--- src/rtl/iic_ctrl_module.sv ---
// Host-command sequencer for an IIC EEPROM byte core: one command in flight, response strobe one cycle after Done_Sig.
// Cmd_Ready only in IDLE (no queueing); responses have no backpressure; hung transfers time out and pulse the core reset.
module iic_ctrl_module #(
  parameter logic [23:0] TIMEOUT    = 24'd1_000_000,
  parameter logic [23:0] TWR_CYCLES = 24'd250_000,
  parameter logic [2:0]  RST_PULSE  = 3'd4
) (
  input  logic       CLK,
  input  logic       RSTn,
  input  logic       Cmd_Valid,
  output logic       Cmd_Ready,
  input  logic       Cmd_Rw,
  input  logic [7:0] Cmd_Addr,
  input  logic [7:0] Cmd_Data,
  output logic       Rsp_Valid,
  output logic [7:0] Rsp_Data,
  output logic       Rsp_Err,
  output logic [1:0] Start_Sig,
  output logic [7:0] Addr_Sig,
  output logic [7:0] WrData,
  input  logic [7:0] RdData,
  input  logic       Done_Sig,
  output logic       Core_RSTn
);

  typedef enum logic [1:0] {
    IDLE   = 2'd0,
    ISSUE  = 2'd1,
    WRWAIT = 2'd2,
    ABORT  = 2'd3
  } state_t;

  localparam logic [23:0] RST_PULSE_W = {21'd0, RST_PULSE};

  state_t      state_q, state_d;
  logic [23:0] cnt_q, cnt_d;
  logic        rw_q, rw_d;
  logic [1:0]  start_q, start_d;
  logic [7:0]  addr_q, addr_d;
  logic [7:0]  wdat_q, wdat_d;
  logic        rsp_vld_q, rsp_vld_d;
  logic [7:0]  rsp_dat_q, rsp_dat_d;
  logic        rsp_err_q, rsp_err_d;
  logic        rdy_q, rdy_d;
  logic        pulse_q, pulse_d;

  always_comb begin
    state_d   = state_q;
    cnt_d     = cnt_q;
    rw_d      = rw_q;
    start_d   = start_q;
    addr_d    = addr_q;
    wdat_d    = wdat_q;
    rsp_vld_d = 1'b0;
    rsp_dat_d = rsp_dat_q;
    rsp_err_d = rsp_err_q;
    pulse_d   = pulse_q;

    case (state_q)
      IDLE: begin
        if (Cmd_Valid && rdy_q) begin
          addr_d  = Cmd_Addr;
          wdat_d  = Cmd_Rw ? 8'h00 : Cmd_Data;
          rw_d    = Cmd_Rw;
          start_d = Cmd_Rw ? 2'b10 : 2'b01;
          cnt_d   = 24'd0;
          state_d = ISSUE;
        end
      end

      ISSUE: begin
        cnt_d = cnt_q + 24'd1;
        // Done_Sig takes priority over a timeout landing on the same cycle.
        if (Done_Sig) begin
          start_d   = 2'b00;
          rsp_dat_d = rw_q ? RdData : 8'h00;
          rsp_err_d = 1'b0;
          rsp_vld_d = 1'b1;
          cnt_d     = 24'd0;
          state_d   = (!rw_q && (TWR_CYCLES != 24'd0)) ? WRWAIT : IDLE;
        end else if (cnt_q == TIMEOUT - 24'd1) begin
          start_d = 2'b00;
          pulse_d = 1'b0;
          cnt_d   = 24'd0;
          state_d = ABORT;
        end
      end

      WRWAIT: begin
        if (cnt_q == TWR_CYCLES - 24'd1) begin
          cnt_d   = 24'd0;
          state_d = IDLE;
        end else begin
          cnt_d = cnt_q + 24'd1;
        end
      end

      ABORT: begin
        // Core reset held for RST_PULSE cycles, error response the cycle
        // after release, then one more cycle before accepting again.
        cnt_d = cnt_q + 24'd1;
        if (cnt_q == RST_PULSE_W - 24'd1) begin
          pulse_d = 1'b1;
        end
        if (cnt_q == RST_PULSE_W) begin
          rsp_vld_d = 1'b1;
          rsp_err_d = 1'b1;
          rsp_dat_d = 8'h00;
        end
        if (cnt_q == RST_PULSE_W + 24'd1) begin
          cnt_d   = 24'd0;
          state_d = IDLE;
        end
      end

      default: begin
        state_d = IDLE;
      end
    endcase

    rdy_d = (state_d == IDLE);
  end

  always_ff @(posedge CLK or negedge RSTn) begin
    if (!RSTn) begin
      state_q   <= IDLE;
      cnt_q     <= 24'd0;
      rw_q      <= 1'b0;
      start_q   <= 2'b00;
      addr_q    <= 8'h00;
      wdat_q    <= 8'h00;
      rsp_vld_q <= 1'b0;
      rsp_dat_q <= 8'h00;
      rsp_err_q <= 1'b0;
      rdy_q     <= 1'b0;
      pulse_q   <= 1'b1;
    end else begin
      state_q   <= state_d;
      cnt_q     <= cnt_d;
      rw_q      <= rw_d;
      start_q   <= start_d;
      addr_q    <= addr_d;
      wdat_q    <= wdat_d;
      rsp_vld_q <= rsp_vld_d;
      rsp_dat_q <= rsp_dat_d;
      rsp_err_q <= rsp_err_d;
      rdy_q     <= rdy_d;
      pulse_q   <= pulse_d;
    end
  end

  assign Cmd_Ready = rdy_q;
  assign Rsp_Valid = rsp_vld_q;
  assign Rsp_Data  = rsp_dat_q;
  assign Rsp_Err   = rsp_err_q;
  assign Start_Sig = start_q;
  assign Addr_Sig  = addr_q;
  assign WrData    = wdat_q;
  assign Core_RSTn = RSTn & pulse_q;

endmodule

--- config.mk ---
export PLATFORM = ihp-sg13g2
export DESIGN_NAME = iic_ctrl_module
export DESIGN_NICKNAME = d
export VERILOG_FILES = /design/src/rtl/iic_ctrl_module.sv
export SDC_FILE = /design/constraint.sdc
export NUM_CORES = 1
export LEC_CHECK = 0
export BUFFER_PORTS_ARGS = -buffer_cell sg13g2_buf_2
export CAP_MARGIN = 20
export CORE_MARGIN = 20
export CORE_UTILIZATION = 50
export CTS_CLUSTER_SIZE = 6
export DETAILED_ROUTE_END_ITERATION = 6
export GPL_TIMING_DRIVEN = 1
export HOLD_SLACK_MARGIN = 0.12
export PLACE_DENSITY = 0.78
export SLEW_MARGIN = 15
export SYNTH_ARGS = -nofsm -noshare
export SYNTH_HDL_FRONTEND = slang
export SYNTH_SLANG_ARGS = --single-unit
--- constraint.sdc ---
create_clock -name CLK -period 1.2 [get_ports CLK]
set_input_delay 0.24 -clock CLK [delete_from_list [all_inputs] [get_ports CLK]]
set_output_delay 0.24 -clock CLK [all_outputs]
set_load 0.02 [all_outputs]
--- ihp-sg13g2_excerpts/config.mk ---
# From ihp-sg13g2/config.mk (excerpt)
# The design's config.mk overrides what is set with ?=.
export DONT_USE_CELLS += \
sg13g2_lgcp_1 \
sg13g2_sighold \
sg13g2_slgcp_1 \
sg13g2_dfrbp_2
export IO_PLACER_V ?= Metal2
export IO_PLACER_H ?= Metal3
export CORE_MARGIN ?= 17.5
export PLACE_DENSITY ?= 0.65
export MIN_ROUTING_LAYER    ?= Metal2
export MAX_ROUTING_LAYER    ?= Metal5
--- ihp-sg13g2_excerpts/tech.lef ---
# From ihp-sg13g2/lef/sg13g2_tech.lef (excerpt)
LAYER Metal1
  TYPE ROUTING ;
  DIRECTION HORIZONTAL ;
  PITCH 0.42 ;
  WIDTH 0.16 ;
END Metal1
LAYER Metal2
  TYPE ROUTING ;
  DIRECTION VERTICAL ;
  PITCH 0.48 ;
  WIDTH 0.20 ;
END Metal2
LAYER Metal3
  TYPE ROUTING ;
  DIRECTION HORIZONTAL ;
  PITCH 0.42 ;
  WIDTH 0.20 ;
END Metal3
LAYER Metal4
  TYPE ROUTING ;
  DIRECTION VERTICAL ;
  PITCH 0.48 ;
  WIDTH 0.20 ;
END Metal4
LAYER Metal5
  TYPE ROUTING ;
  DIRECTION HORIZONTAL ;
  PITCH 0.42 ;
  WIDTH 0.20 ;
END Metal5
# From ihp-sg13g2/lef/sg13g2_stdcell.lef (excerpt)
SITE CoreSite
  CLASS CORE ;
  SIZE 0.48 BY 3.78 ;
END CoreSite
--- ihp-sg13g2_excerpts/setRC.tcl ---
# From ihp-sg13g2/setRC.tcl (excerpt)
# kohm/um and pF/um, for estimates until the routed wires are extracted.
set_layer_rc -layer Metal2 -resistance 2.53519E-03 -capacitance 1.69121E-04
set_layer_rc -layer Metal3 -resistance 1.54329E-03 -capacitance 1.82832E-04
set_layer_rc -layer Metal4 -resistance 6.31424E-04 -capacitance 1.66454E-04
set_layer_rc -layer Metal5 -resistance 6.84051E-04 -capacitance 8.57431E-05
set_wire_rc -signal -resistance 2.07259E-03 -capacitance 1.73072E-04
set_wire_rc -clock -resistance 2.48603E-03 -capacitance 1.44812E-04
--- ihp-sg13g2_excerpts/cells.lib ---
/* Parts of the Liberty data used for synthesis and timing (excerpt, values as in the source). It
   holds, for a selection of cell families, the type with the most instances after synthesis of run
   1. Some cells of the worst setup path after synthesis of run 1 are included. Some of that path's
   arcs have their delay table, with only the index points near the path's slews and loads. Of an
   arc's conditions, only those that set its delay on the path are kept. Everything else is left
   out. */
/* ihp-sg13g2/lib/sg13g2_stdcell_typ_1p20V_25C.lib */
library (sg13g2_stdcell_typ_1p20V_25C) {
  delay_model : table_lookup;
  capacitive_load_unit (1,pf);
  leakage_power_unit : "1pW";
  time_unit : "1ns";
  voltage_unit : "1V";
  input_threshold_pct_fall : 50;
  input_threshold_pct_rise : 50;
  nom_temperature : 25;
  nom_voltage : 1.2;
  output_threshold_pct_fall : 50;
  output_threshold_pct_rise : 50;
  slew_lower_threshold_pct_fall : 20;
  slew_lower_threshold_pct_rise : 20;
  slew_upper_threshold_pct_fall : 80;
  slew_upper_threshold_pct_rise : 80;
  operating_conditions (sg13g2_stdcell_typ_1p20V_25C) {
    process : 1;
    temperature : 25;
    voltage : 1.2;
  }
  lu_table_template (TIMING_DELAY_7x7ds1) {
    variable_1 : input_net_transition;
    variable_2 : total_output_net_capacitance;
  }
  cell (sg13g2_a221oi_1) {
    area : 14.5152;
    pin (Y) {
      direction : "output";
      function : "!((A1*A2)+(B1*B2)+C1)";
      timing () {
        related_pin : "B1";
        timing_sense : negative_unate;
        timing_type : combinational;
        when : "(A1 * !A2 * B2 * !C1)";
        cell_rise (TIMING_DELAY_7x7ds1) {
          index_1 ("0.0966, 0.174, 0.3294");
          index_2 ("0.001, 0.0234, 0.039");
          values ( \
            "0.122105, 0.32595, 0.464102", \
            "0.141586, 0.351917, 0.490416", \
            "0.169938, 0.40228, 0.54362" \
          );
        }
      }
    }
    pin (A1) {
      direction : "input";
      capacitance : 0.00296655;
    }
    pin (A2) {
      direction : "input";
      capacitance : 0.00300247;
    }
    pin (B1) {
      direction : "input";
      capacitance : 0.00292453;
    }
    pin (B2) {
      direction : "input";
      capacitance : 0.00302059;
    }
    pin (C1) {
      direction : "input";
      capacitance : 0.0028559;
    }
  }
  cell (sg13g2_buf_8) {
    area : 23.5872;
    pin (X) {
      direction : "output";
      function : "A";
      timing () {
        related_pin : "A";
        timing_sense : positive_unate;
        timing_type : combinational;
        cell_rise (TIMING_DELAY_7x7ds1) {
          index_1 ("0.0186, 0.0966, 0.174");
          index_2 ("0.001, 0.1872");
          values ( \
            "0.0558704, 0.128711", \
            "0.0936785, 0.167695", \
            "0.118276, 0.194256" \
          );
        }
      }
    }
    pin (A) {
      direction : "input";
      capacitance : 0.00856578;
    }
  }
  cell (sg13g2_dfrbpq_1) {
    area : 48.9888;
    cell_leakage_power : 510.516;
    pin (Q) {
      direction : "output";
      function : "IQ";
      timing () {
        related_pin : "CLK";
        timing_sense : non_unate;
        timing_type : rising_edge;
        cell_rise (TIMING_DELAY_7x7ds1) {
          index_1 ("0.0186, 0.0966");
          index_2 ("0.001, 0.0234, 0.039");
          values ( \
            "0.156312, 0.221556, 0.264872", \
            "0.193883, 0.259702, 0.303134" \
          );
        }
      }
    }
    pin (CLK) {
      direction : "input";
      capacitance : 0.00276968;
    }
    pin (D) {
      direction : "input";
      capacitance : 0.00141962;
    }
    pin (RESET_B) {
      direction : "input";
      capacitance : 0.00508666;
    }
    ff (IQ,IQN) {
      clear : "RESET_B'";
      clocked_on : "CLK";
      next_state : "D";
    }
  }
  cell (sg13g2_nand2_1) {
    area : 7.2576;
    cell_leakage_power : 81.2456;
    pin (Y) {
      direction : "output";
      function : "!(A*B)";
    }
    pin (A) {
      direction : "input";
      capacitance : 0.00288593;
    }
    pin (B) {
      direction : "input";
      capacitance : 0.00297812;
    }
  }
  cell (sg13g2_nand4_1) {
    area : 10.8864;
    pin (Y) {
      direction : "output";
      function : "!(A*B*C*D)";
      timing () {
        related_pin : "B";
        timing_sense : negative_unate;
        timing_type : combinational;
        cell_fall (TIMING_DELAY_7x7ds1) {
          index_1 ("0.0186, 0.0966, 0.174, 0.3294");
          index_2 ("0.001, 0.0234, 0.039");
          values ( \
            "0.0712232, 0.249198, 0.371532", \
            "0.0971045, 0.281225, 0.404159", \
            "0.115536, 0.311595, 0.435433", \
            "0.142168, 0.366828, 0.495835" \
          );
        }
      }
    }
    pin (A) {
      direction : "input";
      capacitance : 0.00287103;
    }
    pin (B) {
      direction : "input";
      capacitance : 0.00301034;
    }
    pin (C) {
      direction : "input";
      capacitance : 0.00302907;
    }
    pin (D) {
      direction : "input";
      capacitance : 0.00299934;
    }
  }
  cell (sg13g2_nor2_1) {
    area : 7.2576;
    cell_leakage_power : 82.9235;
    pin (Y) {
      direction : "output";
      function : "!(A+B)";
    }
    pin (A) {
      direction : "input";
      capacitance : 0.00304068;
    }
    pin (B) {
      direction : "input";
      capacitance : 0.00291906;
    }
  }
  cell (sg13g2_nor4_2) {
    area : 21.7728;
    pin (Y) {
      direction : "output";
      function : "!(A+B+C+D)";
      timing () {
        related_pin : "C";
        timing_sense : negative_unate;
        timing_type : combinational;
        cell_rise (TIMING_DELAY_7x7ds1) {
          index_1 ("0.0966, 0.174, 0.3294");
          index_2 ("0.001, 0.0468");
          values ( \
            "0.115165, 0.392629", \
            "0.13108, 0.416917", \
            "0.153907, 0.466131" \
          );
        }
      }
    }
    pin (A) {
      direction : "input";
      capacitance : 0.00575888;
    }
    pin (B) {
      direction : "input";
      capacitance : 0.00571716;
    }
    pin (C) {
      direction : "input";
      capacitance : 0.00567206;
    }
    pin (D) {
      direction : "input";
      capacitance : 0.00553397;
    }
  }
  cell (sg13g2_o21ai_1) {
    area : 9.072;
    cell_leakage_power : 126.64;
    pin (Y) {
      direction : "output";
      function : "!((A1+A2)*B1)";
      timing () {
        related_pin : "A2";
        timing_sense : negative_unate;
        timing_type : combinational;
        cell_fall (TIMING_DELAY_7x7ds1) {
          index_1 ("0.174, 0.3294");
          index_2 ("0.001, 0.0234");
          values ( \
            "0.0752713, 0.197652", \
            "0.0903018, 0.244209" \
          );
        }
      }
    }
    pin (A1) {
      direction : "input";
      capacitance : 0.00337155;
    }
    pin (A2) {
      direction : "input";
      capacitance : 0.0033406;
    }
    pin (B1) {
      direction : "input";
      capacitance : 0.00320963;
    }
  }
}
# After elaboration in Yosys (flattened, before gate mapping)
# Cells that the tools add are included.
# W data, S select, Z words.
# op_classes
reduce_logical	9
bitwise	1
add_sub_neg	1
mux	33
n_eq_ne	15
# ops
cell	n
$mux W24	5
$pmux W24 S4	1
$eq A24 B3 Y1 const B	2
$mux W8	4
$add A24 B1 Y24 const B	1
$eq A24 B18 Y1 const B	1
$eq A24 B2 Y1 const B	1
$eq A24 B20 Y1 const B	1
$mux W2	10
$pmux W8 S2	1
$ne A2 B2 Y1 const B	6
$pmux W2 S4	1
$mux W1	7
$pmux W1 S2	3
$reduce_and A3 Y1	2
$eq A2 B2 Y1 const B	2
$logic_not A2 Y1	2
$pmux W2 S2	1
$reduce_and A4 Y1	1
$reduce_bool A2 Y1	2
$ne A3 B3 Y1 const B	1
$eq A2 B1 Y1 const B	1
$reduce_and A2 Y1	1
$and A1 B1 Y1	1
$logic_and A1 B1 Y1	1
# totals
word_cells	70
register_bits	57

# Longest topological paths before layout
# Gate-level depths: netlist of run 1.
# depth
ltp_word	5
depth_mapped	7
mapped_depth_nobuf	5

# Worst setup path before layout of run 1
# OpenSTA, ideal clock, no wires.
# synth_path
path_kind	register to register
from	register cnt_q[0]
to	register start_q[0] (netlist: Start_Sig[0])
arrival_ns	1.149
path_stages_with_launch	7
setup_time_ns	0.130
path_buffers	1
setup_slack_ns	-0.080
cell_sequence	dfrbpq_1 -> buf_8 -> nand3_1 -> nor4_2 -> nand4_1 -> a221oi_1 -> o21ai_1
# synth_via
elab_chain_len	3
# synth_lines
element	line_no	source
from (decl)	36	logic [23:0] cnt_q, cnt_d;
from (signal assigned)	139	cnt_q <= cnt_d;
$eq A24 B20 Y1	81	end else if (cnt_q == TIMEOUT - 24'd1) begin
$ne A3 B3 Y1 (no line)	n/a	
$reduce_and A3 Y1 (no line)	n/a	
to (signal assigned)	141	start_q <= start_d;
to (decl)	38	logic [1:0] start_q, start_d;
# No other way between the ends.
# A chain may end at the register's enable or synchronous reset.

# Worst setup path in the final report of run 1
# layout_path
from	register cnt_q[1]
to	register cnt_q[16]
# layout_via
elab_chain_len	4
# layout_lines
element	line_no	source
$add A24 B1 Y24 or $eq A24 B20 Y1 (tied branches)	n/a	
$mux W24	81	
$mux W24	74	if (Done_Sig) begin
$pmux W24 S4 *	59	case (state_q)
# Mark *: on every way between the ends. The rest lies on a longest branch, timed or not.

# Cells and area after synthesis of run 1, for the excerpt's cell types
# synth_cell_usage
cell_type	n	total_area_um2
dfrbpq_1	57	2792.4
o21ai_1	29	263.1
nand2_1	28	203.2
nor2_1	23	166.9
nand4_1	12	130.6
a221oi_1	3	43.5
nor4_2	2	43.5
buf_8	1	23.6
other types (24)	132	1389.8
all cells	287	5056.7

# Cell delays on the worst setup path before layout of run 1
# OpenSTA, ideal clock, no wires.
# synth_path_start
path_kind	register to register
launch_clk_at_ns	0.0000
# synth_path_arcs
cell_type	arc	edges	input_transition_ns	load_pF	cell_delay_ns
dfrbpq_1	CLK->Q	rise->rise	0.0000	0.0087	0.1698
buf_8	A->X	rise->rise	0.0467	0.0268	0.0797
nand3_1	B->Y	rise->fall	0.0281	0.0169	0.1531
nor4_2	C->Y	fall->rise	0.1632	0.0062	0.1614
nand4_1	B->Y	rise->fall	0.1278	0.0108	0.1873
a221oi_1	B1->Y	fall->rise	0.1613	0.0191	0.3075
o21ai_1	A2->Y	rise->fall	0.3039	0.0014	0.0907
# synth_path_end
arrival_ns	1.1495
required_ns	1.0696
setup_slack_ns	-0.0799

==> results.md, run 1 <==
- The startpoint of the worst register-to-register path is cnt_q[1].
- The die covers ~20,000 sq um.
- The routed design uses 4640 microns of Metal3 wire.
- The part of the Yosys area used for sequential elements is 0.552.
- The number of rows in the core area is 25.
- 0 antenna diodes ended up in the layout.
- The number of violations reported at the end of detailed-routing iteration 0 is 127.
- The HPWL after detailed placement is between 7000 and 8000 microns.
- After detailed routing, the Metal4 layer carries between 400 and 500 microns of wire.
- The detail route stage leaves a number of antenna-violating nets equal to 0.
- The tap cell instance count is 0.
- At the pin with the least slew margin, the transition time is between 0.2 and 0.25 ns.
- TritonCTS built the clock tree.
- At the end of routability-driven placement, the weighted congestion stood at a little over 0.5.
- The longest clock path from root to sink contains 2 buffers.
- After technology mapping, the gate count stands at approximately 290.
- Across every metal layer, demand over resource in global routing totals 0.0825.
- The origin of the worst min-delay path is Done_Sig.
- The combinational fraction of design power is 0.032.
- The mapped netlist covers just over 5000 sq um.
- The number of max-fanout violations in the final report came to 1.
- The largest fanout of any net on the critical path is 5.
- Counting the buffers created by CTS gives 17.
- VDD sags by at most 7.89 mV.
- For this run, the leading register cell type out of synthesis is sg13g2_dfrbpq_1.
- Once layout is complete, the utilization of the core stands at 0.752.
- In this run the worst setup path begins at cnt_q[1].
- For this run, the number of Yosys warnings is 1.
- The overall power consumption is 4.24 mW.
- The final number of hold-violating endpoints is 0.
- The static leakage is 202 nW.
- The total number of nets in the final design is roughly 500.
- The area of the core is around 9500 sq um.
- The fraction of the cycle the final worst path needs is 1.03.
- Entering global routing, the biggest net connects 17 pins.
- For this design, the sink count on the clock tree is 57.
- For the worst setup path, the data arrival time is 1.44 ns.
- In the routed layout, each cell is associated on average with a via count of around 6.
- The mean routed wirelength per cell is 25.6 microns.
- In this run the vertical extent of the chip is about 140 microns.
- On the final layout, the worst clock skew is between 0.007 and 0.008 ns.
- The number of slew-limit violations in the final report came to 0.
- From synthesis to final layout, the design area changed by 41.0%.
- The initial utilization of the core area, before any placement, comes to 0.533.
- Setup violations remaining at the end of the flow were counted as 15.
- The setup slack after layout is -0.0366 ns.
- Power spread over the standard cell area amounts to 595 nW/um^2.
- The type of destination of the critical path is a flip-flop.
- For this design the total switching power over the nets is ~610 uW.
- The shortest clock period the worst path allows after layout is ~1.2 ns.
- The total number of vias is ~2,800.
- The checks that failed: fanout limit, setup timing.
- The synthesized net count is 316.
- Across the run, the number of max-cap violations was 0.
- Clock latency on the worst-skew pair, taken at its later pin, is about 0.33 ns.
- The filler cells instantiated in the layout total roughly 410.
- The number of register bits inferred by synthesis is 57.
- The part of the total power dissipated in the clock network is 0.373.
- The critical path startpoint category is a flip-flop.
- The fraction of power spent switching nets is 0.144.
- In the routed design, unresolved DRC markers number 0.
- At the worst endpoint, the required time is 1.40 ns.
- The H-tree level count is 4.
- The kind of critical path is reg -> reg.
- The post-CTS clock slew at the launch and capture registers of the worst setup and hold paths is approximately 0.03 ns.
- The average cell area after synthesis is 17.6 sq um.
- The power share of the sequential group is 0.595.
- Summed over all layers, the routed wires come to 11,800 microns.
- The sum of overflow across all layers after global routing is 0.
- The path class of the tightest hold or removal check is in -> reg.
- The root buffer cell chosen for the clock tree is sg13g2_buf_4.
- The first-pass GRT wire length is roughly 18,000 microns.
- During placement, the flow inserted port buffers numbering 58.
- The number of ports placed on the die boundary is just under 60.
- The remaining max-slew budget at the tightest pin is 0.905.
- The netlist uses 32 different library cells.
- The run finished, with violations left.
- Setup repair after global routing could not meet its margin everywhere.
- The fraction of final layout cells with drive strength greater than 1 is 0.258.
- The Metal2 routed wirelength after detailed routing is between 6000 and 7000 microns.
- Static timing analysis puts the maximum clock frequency at 809 MHz.
- The first-pass iteration count of the detailed router is 4.
- The internal power of the cells totals ~3.6 mW.
- The die is about 140 microns wide.
- The initial antenna violation count came to 0.
- The via count of the first global-routing pass came to about 2,700.
-- path summary, 6_finish.rpt --
kind | slack (ns) | end | depth (start not counted)
setup reg to reg | -0.04 | cnt_q[16] | 7
setup / recovery | -0.04 | cnt_q[16] | 7
hold / removal | 0.23 | cnt_q[20] | 3
min in group asynchronous | 0.25 | cnt_q[2] | 2
max in group asynchronous | 0.66 | cnt_q[12] | 3
hold reg to reg | 0.28 | WrData[5] | 2
-- area by class of cell --
type	instances	area [sq um]	share of cell area
Clock buffer	17	392	0.0550
Clock inverter	7	38.1	0.00534
Inverter	18	98.0	0.0137
Multi-Input combinational cell	202	2140	0.300
Sequential cell	57	2800	0.392
Timing Repair Buffer	161	1660	0.233
-- worst max-delay path, cell delays in order (launching register included) --
cell and delay (ns):
sg13g2_dfrbpq_1 0.18, sg13g2_nand3_1 0.09, sg13g2_buf_4 0.11, sg13g2_nor4_2 0.24
sg13g2_buf_1 0.12, sg13g2_nand4_1 0.15, sg13g2_xor2_1 0.15, sg13g2_nor2_2 0.07
-- cell families after synthesis --
| family | after synthesis | share of synthesized area |
|---|---|---|
| xor gates and xnor gates | 14 | 0.0402 |
| buffers and inverters | 28 | 0.0377 |
| AOI/OAI and AO/OA | 50 | 0.0987 |
| DFF | 57 | 0.552 |
| muxes | 9 | 0.0327 |
| and+or+nand+nor | 129 | 0.239 |
-- through the flow --
step | area (sq um) | std cells | hold WS [ns] | setup TNS (ns) | worst slack (ns)
after floorplan | 5090 | 287 | 0.263 | -0.282 | -0.0595
after global placement | 6070 | 400 | 0.272 | -0.247 | -0.0602
after detailed placement | 6070 | 400 | 0.276 | -0.820 | -0.0782
after CTS | 6980 | 452 | 0.187 | -0.140 | -0.0315
after global routing | 7130 | 462 | 0.226 | -2.18 | -0.112
final | 7130 | 462 | 0.232 | -0.189 | -0.0366
-- what timing repair did --
action	CTS	global route
setup buffers	1	10
hold buffers	27	0
gates cloned	0	0
hold endpoints to repair	25	0
gates resized for setup	7	16
setup endpoints to repair	30	34
pin swaps	10	26
-- state kept, by name, summed over array words and instances, names as in the netlist --
| signal | count |
|---|---|
| Rsp_Valid | 1 |
| Start_Sig | 2 |
| Rsp_Data | 8 |
| Cmd_Ready | 1 |
| rw_q | 1 |
| pulse_q | 1 |
| Addr_Sig | 8 |
| cnt_q | 24 |
| state_q | 2 |
| WrData | 8 |
| Rsp_Err | 1 |
-- placed cells by master, fill, tap and decap left out, types with 2 or more instances in the layout --
cell / netlist / layout
sg13g2_nor2_1: 23 / 18
sg13g2_nand2b_1: 13 / 13
sg13g2_o21ai_1: 29 / 29
sg13g2_and2_1: 9 / 8
sg13g2_dfrbpq_1: 57 / 55
sg13g2_inv_1: 18 / 25
sg13g2_buf_1: 7 / 53
sg13g2_nor4_2: 2 / 4
sg13g2_nor2_2: 0 / 5
sg13g2_or3_1: 5 / 5
sg13g2_nor2b_1: 5 / 4
sg13g2_a21oi_2: 2 / 6
sg13g2_nand3_1: 11 / 11
sg13g2_and3_1: 4 / 4
sg13g2_xnor2_1: 4 / 4
sg13g2_buf_4: 0 / 4
sg13g2_nor3_1: 4 / 4
sg13g2_or4_1: 2 / 2
sg13g2_xor2_1: 10 / 10
sg13g2_mux2_1: 8 / 8
sg13g2_dlygate4sd3_1: 0 / 27
sg13g2_a221oi_1: 3 / 3
sg13g2_a21o_1: 4 / 4
sg13g2_nand2_1: 28 / 28
sg13g2_buf_8: 1 / 22
sg13g2_a22oi_1: 2 / 2
sg13g2_and4_1: 5 / 5
sg13g2_buf_2: 2 / 72
sg13g2_nand4_1: 12 / 12
sg13g2_a21oi_1: 10 / 6
sg13g2_dfrbpq_2: 0 / 2
-- per-layer routing --
metal | GRT usage | share of wire
Metal2 | 0.230 | 0.57
Metal3 | 0.115 | 0.39
Metal4 | 0 | 0.034
Metal5 | 0 | 0.0011
-- power groups by stage --
stage | combinational [mW] | clock (mW) | sequential, mW
after floorplan | 0.00944 | 0 | 2.55
after global placement | 0.0770 | 0 | 2.55
after detailed placement | 0.0793 | 0 | 2.55
after CTS | 0.133 | 1.61 | 2.52
after global routing | 0.146 | 1.70 | 2.52
final | 0.137 | 1.58 | 2.52
-- Yosys cell counts, drive strengths merged (2+ instances only) --
| master | n | area share |
|---|---|---|
| nor4 | 5 | 0.015 |
| a22oi | 2 | 0.0043 |
| nand2b | 13 | 0.023 |
| dfrbpq | 57 | 0.55 |
| and2 | 9 | 0.016 |
| buf | 10 | 0.018 |
| nor2 | 23 | 0.033 |
| a21oi | 12 | 0.024 |
| nor3 | 4 | 0.0072 |
| or4 | 2 | 0.0057 |
| xnor2 | 4 | 0.011 |
| a221oi | 3 | 0.0086 |
| a21o | 4 | 0.010 |
| nor2b | 5 | 0.0090 |
| nand4 | 12 | 0.026 |
| mux2 | 9 | 0.033 |
| and4 | 5 | 0.014 |
| nand2 | 29 | 0.042 |
| or3 | 5 | 0.013 |
| and3 | 4 | 0.010 |
| nand3 | 11 | 0.020 |
| xor2 | 10 | 0.029 |
| inv | 18 | 0.019 |
| o21ai | 29 | 0.052 |
Power figures use the tool's default switching activity.
==> run 2: changes to the inputs <==
PLACE_DENSITY = unset   (was 0.78)
PLACE_DENSITY_LB_ADDON = 0.12   (was unset)
==> results.md, run 2 (synthesis gave the netlist of run 1 again) <==
- The count of unresolved DRC violations after routing is 0 (unchanged).
- The count of buffers from port buffering came to 58 (unchanged).
- The worst hold path terminates at Rsp_Err.
- The setup clock skew after layout is 0.00576 ns (-0.00141 ns).
- The total die area is 19,800 sq um (unchanged).
- The Metal2 track demand over resource came to 0.200 (-0.0296).
- In this run the most critical hold path is launched from Done_Sig.
- The worst register-to-register path ends at cnt_q[16].
- The worst setup path startpoint is cnt_q[8].
- The final number of hold-violating endpoints is 0 (unchanged).
- The critical path startpoint category is a flip-flop.
- The die extent in y is 141 microns (unchanged).
- The checks that failed: fanout limit, setup timing.
- The flip-flop count of the largest register after layout is 24 (unchanged).
- The number of ports placed on the die boundary is 59 (unchanged).
- The setup slack after layout is -0.0512 ns (-0.0146 ns).
- In this run the critical register-to-register path is launched from cnt_q[8].
- Leaving out fill and tap cells, the most frequent cells in the layout are 72 x sg13g2_buf_2, 56 x sg13g2_buf_1, 53 x sg13g2_dfrbpq_1.
- Relative to the synthesized area, the layout overhead comes to 40.2%.
- The overall power consumption came to 4.24 mW (about the same).
- The classification of the worst-slack hold path is in -> reg.
- The number of rows in the core area was 25 (unchanged).
- The remaining max-slew budget at the tightest pin is 0.908 (+0.00267).
- The first-pass iteration count of the detailed router is 4 (unchanged).
- The total routing usage reported by global routing came to 0.0741 (-0.00848).
- The tap cell instance count is 0 (unchanged).
- The final number of setup-violating endpoints is 11 (-4).
- The initial antenna violation count came to 0 (unchanged).
- More flip-flops sit in one register than any other, and that register is cnt_q.
- The actual slew at the worst max-slew pin is 0.232 ns (-0.00669 ns).
- The post-placement worst setup slack is -0.119 ns (-0.0405 ns).
- Setup repair after global routing could not meet its margin everywhere.
- The clock sink count is 57 (unchanged).
- The number of max-fanout violations in the final report was 1 (unchanged).
- The routed via count divided by cell count is 5.62 (-6.8%).
- The post-detailed-route count of antenna-violating nets is 0 (unchanged).
- The number of antenna diodes came to 0 (unchanged).
- The post-CTS clock slew at the launch and capture registers of the worst setup and hold paths is 0.03 ns (about the same).
- The number of placed cells counting well taps is 401 (+0.25%).
- The arrival time reported for the critical path endpoint was 1.46 ns (+0.02 ns).
- The area of the core was 9480 sq um (unchanged).
- The first-pass GRT wire length was 16,200 microns (-9.2%).
- The worst setup path is captured at a flip-flop.
- The clock tree from TritonCTS is done.
- The summed area of non-filler cells in the final layout came to 7090 sq um (-0.56%).
- The clock latency on the worst-skew pair is 0.33 ns (about the same).
- The endpoint required time on the critical path is 1.40 ns (about the same).
- The most common cell after layout, fill and taps aside is sg13g2_buf_2.
- The critical path is of the reg -> reg type.
- The utilization after layout is 0.748 (-0.00421).
- The sum of overflow across all layers after global routing is 0 (unchanged).
- The instance area at placement came to 6070 sq um (+0.12%).
- The final setup TNS is -0.253 ns (-0.0638 ns).
- The total routed wirelength is 10,700 microns (-9.5%).
- The shortest clock period the worst path allows after layout is 1.25 ns (+0.0146 ns).
- The CTS root buffer is sg13g2_buf_4.
- The global routing Metal4 resource utilization came to 0 (unchanged).
- The largest net degree at the start of global routing is 17 (unchanged).
- The worst reg-to-reg setup slack was -0.05 ns (about the same).
- The number of violations of the max-capacitance limit was 0 (unchanged).
- The number of buffers created by CTS was 17 (unchanged).
- The hold slack came to 0.135 ns (-0.0973 ns).
- The fraction of final layout cells with drive strength greater than 1 is 0.262 (+0.00490).
- The power density over the cells is 597 nW/um^2 (+0.47%).
- The via count of the first global-routing pass came to 2,613 (-2.8%).
- The maximum ir drop on the vdd rail was 5.84 mV (-26%).
- The final standard cell count with taps included and fillers excluded is 461 (-0.22%).
- The maximum clock path buffer count is 2 (unchanged).
- The flow ran to the end, but the final reports show violations.
- The depth of the worst register-to-register path is 6 (-1).
- The Metal3 usage in global routing is 0.108 (-0.00736).
- The mean routed wirelength per cell is 23.2 microns (-9.3%).
- The achievable frequency is 799 MHz (-1.2%).
- The HPWL after detailed placement was 7620 microns (-2.8%).
- The initial core utilization came to 0.533 (unchanged).
- The largest fanout of any net on the critical path came to 3 (-2).
- The fraction of the cycle the final worst path needs is 1.04 (+0.0122).
- The total number of nets in the final design was 485 (-0.21%).
- The last weighted congestion value of the routability-driven placer was 0.511 (-1.7%).
- The die outline width is 141 microns (unchanged).
- The total number of vias is 2,590 (-7.0%).
- The global routing's busiest layer is Metal2.
- The number of violations reported at the end of detailed-routing iteration 0 is 146 (+15%).
- The worst hold path depth was 2 (-1).
- The number of slew-limit violations in the final report was 0 (unchanged).
- The static leakage is 201 nW (-0.39%).
- The H-tree level count is 4 (unchanged).
[run 2: cell types whose count changed in the layout (fill, tap and decap cells not counted), sizes merged]
cell / before / now
dlygate4sd3: 27 / 25
buf: 151 / 152
[run 2: worst max path at each step]
stage	end	slack, ns	cells after the start
after detailed placement	cnt_q[12]	-0.12	7
after global placement	cnt_q[16]	-0.04	6
after CTS	Rsp_Err	-0.03	7
after floorplan	Start_Sig[0]	-0.06	5
after global routing	cnt_q[16]	-0.13	6
final	cnt_q[16]	-0.05	6
[run 2: repair_timing]
item / CTS / global route
hold buffers: 25 / 0
setup buffers: 4 / 8
pin swaps: 9 / 19
resized for setup: 4 / 21
setup endpoints to repair: 32 / 34
gates cloned: 0 / 0
hold endpoints to repair: 25 / 0
[run 2: where the power goes]
| part | internal [mW] | switching [mW] | total [mW] |
|---|---|---|---|
| clock | 1.02 | 0.559 | 1.58 |
| sequential | 2.52 | 0 | 2.52 |
| combinational | 0.0849 | 0.0492 | 0.134 |
[run 2: cell type report]
class	instances	area [sq um]
sequential	57	2800
fill	423	2390
multi-input combinational	202	2150
timing repair buffer	160	1610
clock buffer	17	392
inverter	18	98.0
clock inverter	7	38.1
[run 2: routing by layer]
metal   vias up  routed length (microns)
Metal2     1156                     6050
Metal4        0                      266
Metal1     1382                        -
Metal5        -                        0
Metal3       52                     4380
[run 2: critical path: stages (launching register included)]
cell,delay (ns)
sg13g2_dfrbpq_1,0.17
sg13g2_or4_1,0.24
sg13g2_nor4_2,0.12
sg13g2_nand4_1,0.16
sg13g2_buf_2,0.13
sg13g2_a221oi_1,0.23
sg13g2_nor2_1,0.08
==> run 3: changes to the inputs <==
REMOVE_ABC_BUFFERS = 1   (was unset)
==> results.md, run 3 (synthesis gave the netlist of run 1 again) <==
- The power share of the sequential group is 0.598 (+0.002).
- The library cells used most frequently in the layout, excluding fill and tap cells, are 69 x sg13g2_buf_2, 59 x sg13g2_buf_1, 55 x sg13g2_dfrbpq_1.
- The fraction of the cycle the final worst path needs is 1.11 (+0.0639).
- The number of max-fanout violations in the final report is 1 (unchanged).
- STA classifies the critical path startpoint as a flip-flop.
- The largest net degree at the start of global routing is 17 (unchanged).
- The setup clock skew after layout is 0.00260 ns (-0.00316 ns).
- The number of antenna diodes is 0 (unchanged).
- The total die area was 19,800 sq um (unchanged).
- The fraction of final layout cells with drive strength greater than 1 is 0.248 (-0.0146).
- The remaining max-slew budget at the tightest pin is 0.904 (-0.00355).
- The largest individual stage delay along the critical path comes from the cell sg13g2_or4_1.
- The first-pass iteration count of the detailed router came to 4 (unchanged).
- The largest stage delay on the critical path is 0.24 ns (about the same).
- The initial antenna violation count came to 0 (unchanged).
- The static leakage is 202 nW (+0.31%).
- The via count of the first global-routing pass is 2,631 (+0.69%).
- The number of buffers created by CTS is 17 (unchanged).
- The die extent in y came to 141 microns (unchanged).
- The flip-flop count of the largest register after layout was 24 (unchanged).
- The last weighted congestion value of the routability-driven placer was 0.489 (-4.3%).
- The final number of hold-violating endpoints is 0 (unchanged).
- The switching power total came to 593 uW (-2.5%).
- The count of buffers from port buffering is 58 (unchanged).
- The number of violations of the max-capacitance limit is 0 (unchanged).
- The clock sink count is 57 (unchanged).
- The area of the core is 9480 sq um (unchanged).
- The HPWL after detailed placement is 7660 microns (+0.42%).
- The internal power came to 3.63 mW (about the same).
- The maximum ir drop on the vdd rail is 9.90 mV (+69%).
- The first-pass GRT wire length is 16,400 microns (+0.94%).
- The number of violations reported at the end of detailed-routing iteration 0 came to 119 (-18%).
- The number of slew-limit violations in the final report is 0 (unchanged).
- The total routed wirelength is 10,500 microns (-2.0%).
- The number of rows in the core area is 25 (unchanged).
- The initial core utilization is 0.533 (unchanged).
- The total routing usage reported by global routing came to 0.0743 (+0.000257).
- The post-CTS clock slew at the launch and capture registers of the worst setup and hold paths came to 0.03 ns (about the same).
- The fraction of power spent switching nets came to 0.141 (-0.00304).
- The power density over the cells was 594 nW/um^2 (-0.65%).
- TritonCTS built the clock tree.
- The kind of critical path is reg -> reg.
- The die outline width is 141 microns (unchanged).
- The total number of nets in the final design came to 488 (+0.62%).
- The post-detailed-route count of antenna-violating nets is 0 (unchanged).
- The part of the total power dissipated in the clock network came to 0.371 (-0.002).
- Traced cell by cell, the critical path runs through or4_1 > nor4_2 > nand4_1 > buf_2 > a221oi_1 > buf_2 > nor2_1.
- From synthesis to final layout, the design area changed by 40.6%.
- The routed via count divided by cell count is 5.57 (-0.92%).
- The CTS root buffer is sg13g2_buf_4.
- The hold slack is 0.144 ns (+0.00895 ns).
- The most numerous cell type found on the critical path is sg13g2_buf_2.
- The setup slack after layout is -0.128 ns (-0.0767 ns).
- The largest fanout of any net on the critical path is 3 (unchanged).
- The achievable frequency is 753 MHz (-5.8%).
- The maximum clock path buffer count is 2 (unchanged).
- The run finished, with violations left.
- The utilization after layout is 0.750 (+0.00230).
- The endpoint required time on the critical path came to 1.41 ns (about the same).
- The sum of overflow across all layers after global routing is 0 (unchanged).
- The library cell used most frequently in the layout, excluding fill and tap cells, is sg13g2_buf_2.
- The actual slew at the worst max-slew pin came to 0.241 ns (+0.00889 ns).
- Setup repair after global routing could not meet its margin everywhere.
- The register with the most flip-flops in the final layout is cnt_q.
- The tap cell instance count is 0 (unchanged).
- The H-tree level count is 4 (unchanged).
- The checks that failed: fanout limit, setup timing.
- The total number of vias is 2,583 (-0.27%).
- The arrival time reported for the critical path endpoint is 1.54 ns (+0.08 ns).
- The count of unresolved DRC violations after routing is 0 (unchanged).
- The number of ports placed on the die boundary is 59 (unchanged).
- The shortest clock period the worst path allows after layout is 1.33 ns (+0.0767 ns).
- The clock latency on the worst-skew pair is 0.33 ns (about the same).
- The mean routed wirelength per cell is 22.6 microns (-2.7%).
- The combinational fraction of design power came to 0.031 (about the same).
- The final number of setup-violating endpoints came to 27 (+16).
- The overall power consumption is 4.22 mW (-0.35%).
- STA classifies the critical path endpoint as a flip-flop.
- The classification of the worst-slack hold path is in -> reg.
==> run 3: changes by cell type in the layout (fill, tap and decap cells not counted), moves of 2 or more <==
| cell | change |
|---|---|
| sg13g2_dlygate4sd3_1 | +2 |
| sg13g2_nand2_1 | +2 |
| sg13g2_dfrbpq_1 | +2 |
| sg13g2_nor2b_1 | -2 |
| sg13g2_buf_1 | +3 |
| sg13g2_nand2_2 | -2 |
| sg13g2_dfrbpq_2 | -2 |
| sg13g2_buf_2 | -3 |
| sg13g2_nor2b_2 | +2 |
==> run 3: what timing repair did <==
item / CTS / global route
gates resized for setup: 6 / 15
pin swaps: 6 / 23
hold endpoints to repair: 25 / 0
setup buffers: 3 / 5
hold buffers: 27 / 0
setup endpoints to repair: 22 / 36
==> run 3: final cells by class <==
class | instances | area (sq um)
Fill cell | 426 | 2370
Clock inverter | 7 | 38.1
Sequential cell | 57 | 2800
Clock buffer | 17 | 392
Multi-Input combinational cell | 202 | 2130
Inverter | 18 | 98.0
Timing Repair Buffer | 163 | 1660
==> run 3: metal layers <==
| metal | wire, microns | GRT usage | share of wire |
|---|---|---|---|
| Metal2 | 6000 | 0.198 | 0.57 |
| Metal3 | 4210 | 0.111 | 0.40 |
| Metal4 | 246 | 0 | 0.023 |
| Metal5 | 17 | 0 | 0.0016 |
==> run 3: critical path: cells and delay by family (launching register included) <==
kind                   cells  cell delay, ns
DFF                        1            0.17
buffers and inverters      2            0.27
and+or+nand+nor            4            0.61
AOI/OAI and AO/OA          1            0.16
==> run 3: path summary, 6_finish.rpt <==
path | start | end | slack, ns | cells after the start
max in group asynchronous | RSTn | Rsp_Data[1] | 0.66 | 3
min reg2reg | WrData[2] | WrData[2] | 0.28 | 2
min | Cmd_Rw | WrData[3] | 0.14 | 3
max reg2reg | cnt_q[8] | cnt_q[16] | -0.13 | 7
max | cnt_q[8] | cnt_q[16] | -0.13 | 7
min in group asynchronous | RSTn | cnt_q[20] | 0.24 | 2
==> run 3: stage by stage <==
step / setup slack, ns / setup TNS (ns) / cell area, sq um / std cells
after floorplan: -0.103 / -1.80 / 4960 / 277
after global placement: -0.0224 / -0.0482 / 6120 / 407
after detailed placement: -0.0703 / -0.329 / 6120 / 407
after CTS: -0.0311 / -0.208 / 7040 / 461
after global routing: -0.186 / -3.40 / 7110 / 464
final: -0.128 / -1.20 / 7110 / 464
==> run 3: power groups by stage <==
stage,clock [mW],combinational [mW],sequential [mW]
4_1_cts,1.60,0.134,2.52
3_3_place_gp,0,0.0783,2.55
2_1_floorplan,0,0.00944,2.55
6_report,1.57,0.132,2.52
3_5_place_dp,0,0.0803,2.55
5_1_grt,1.67,0.142,2.52
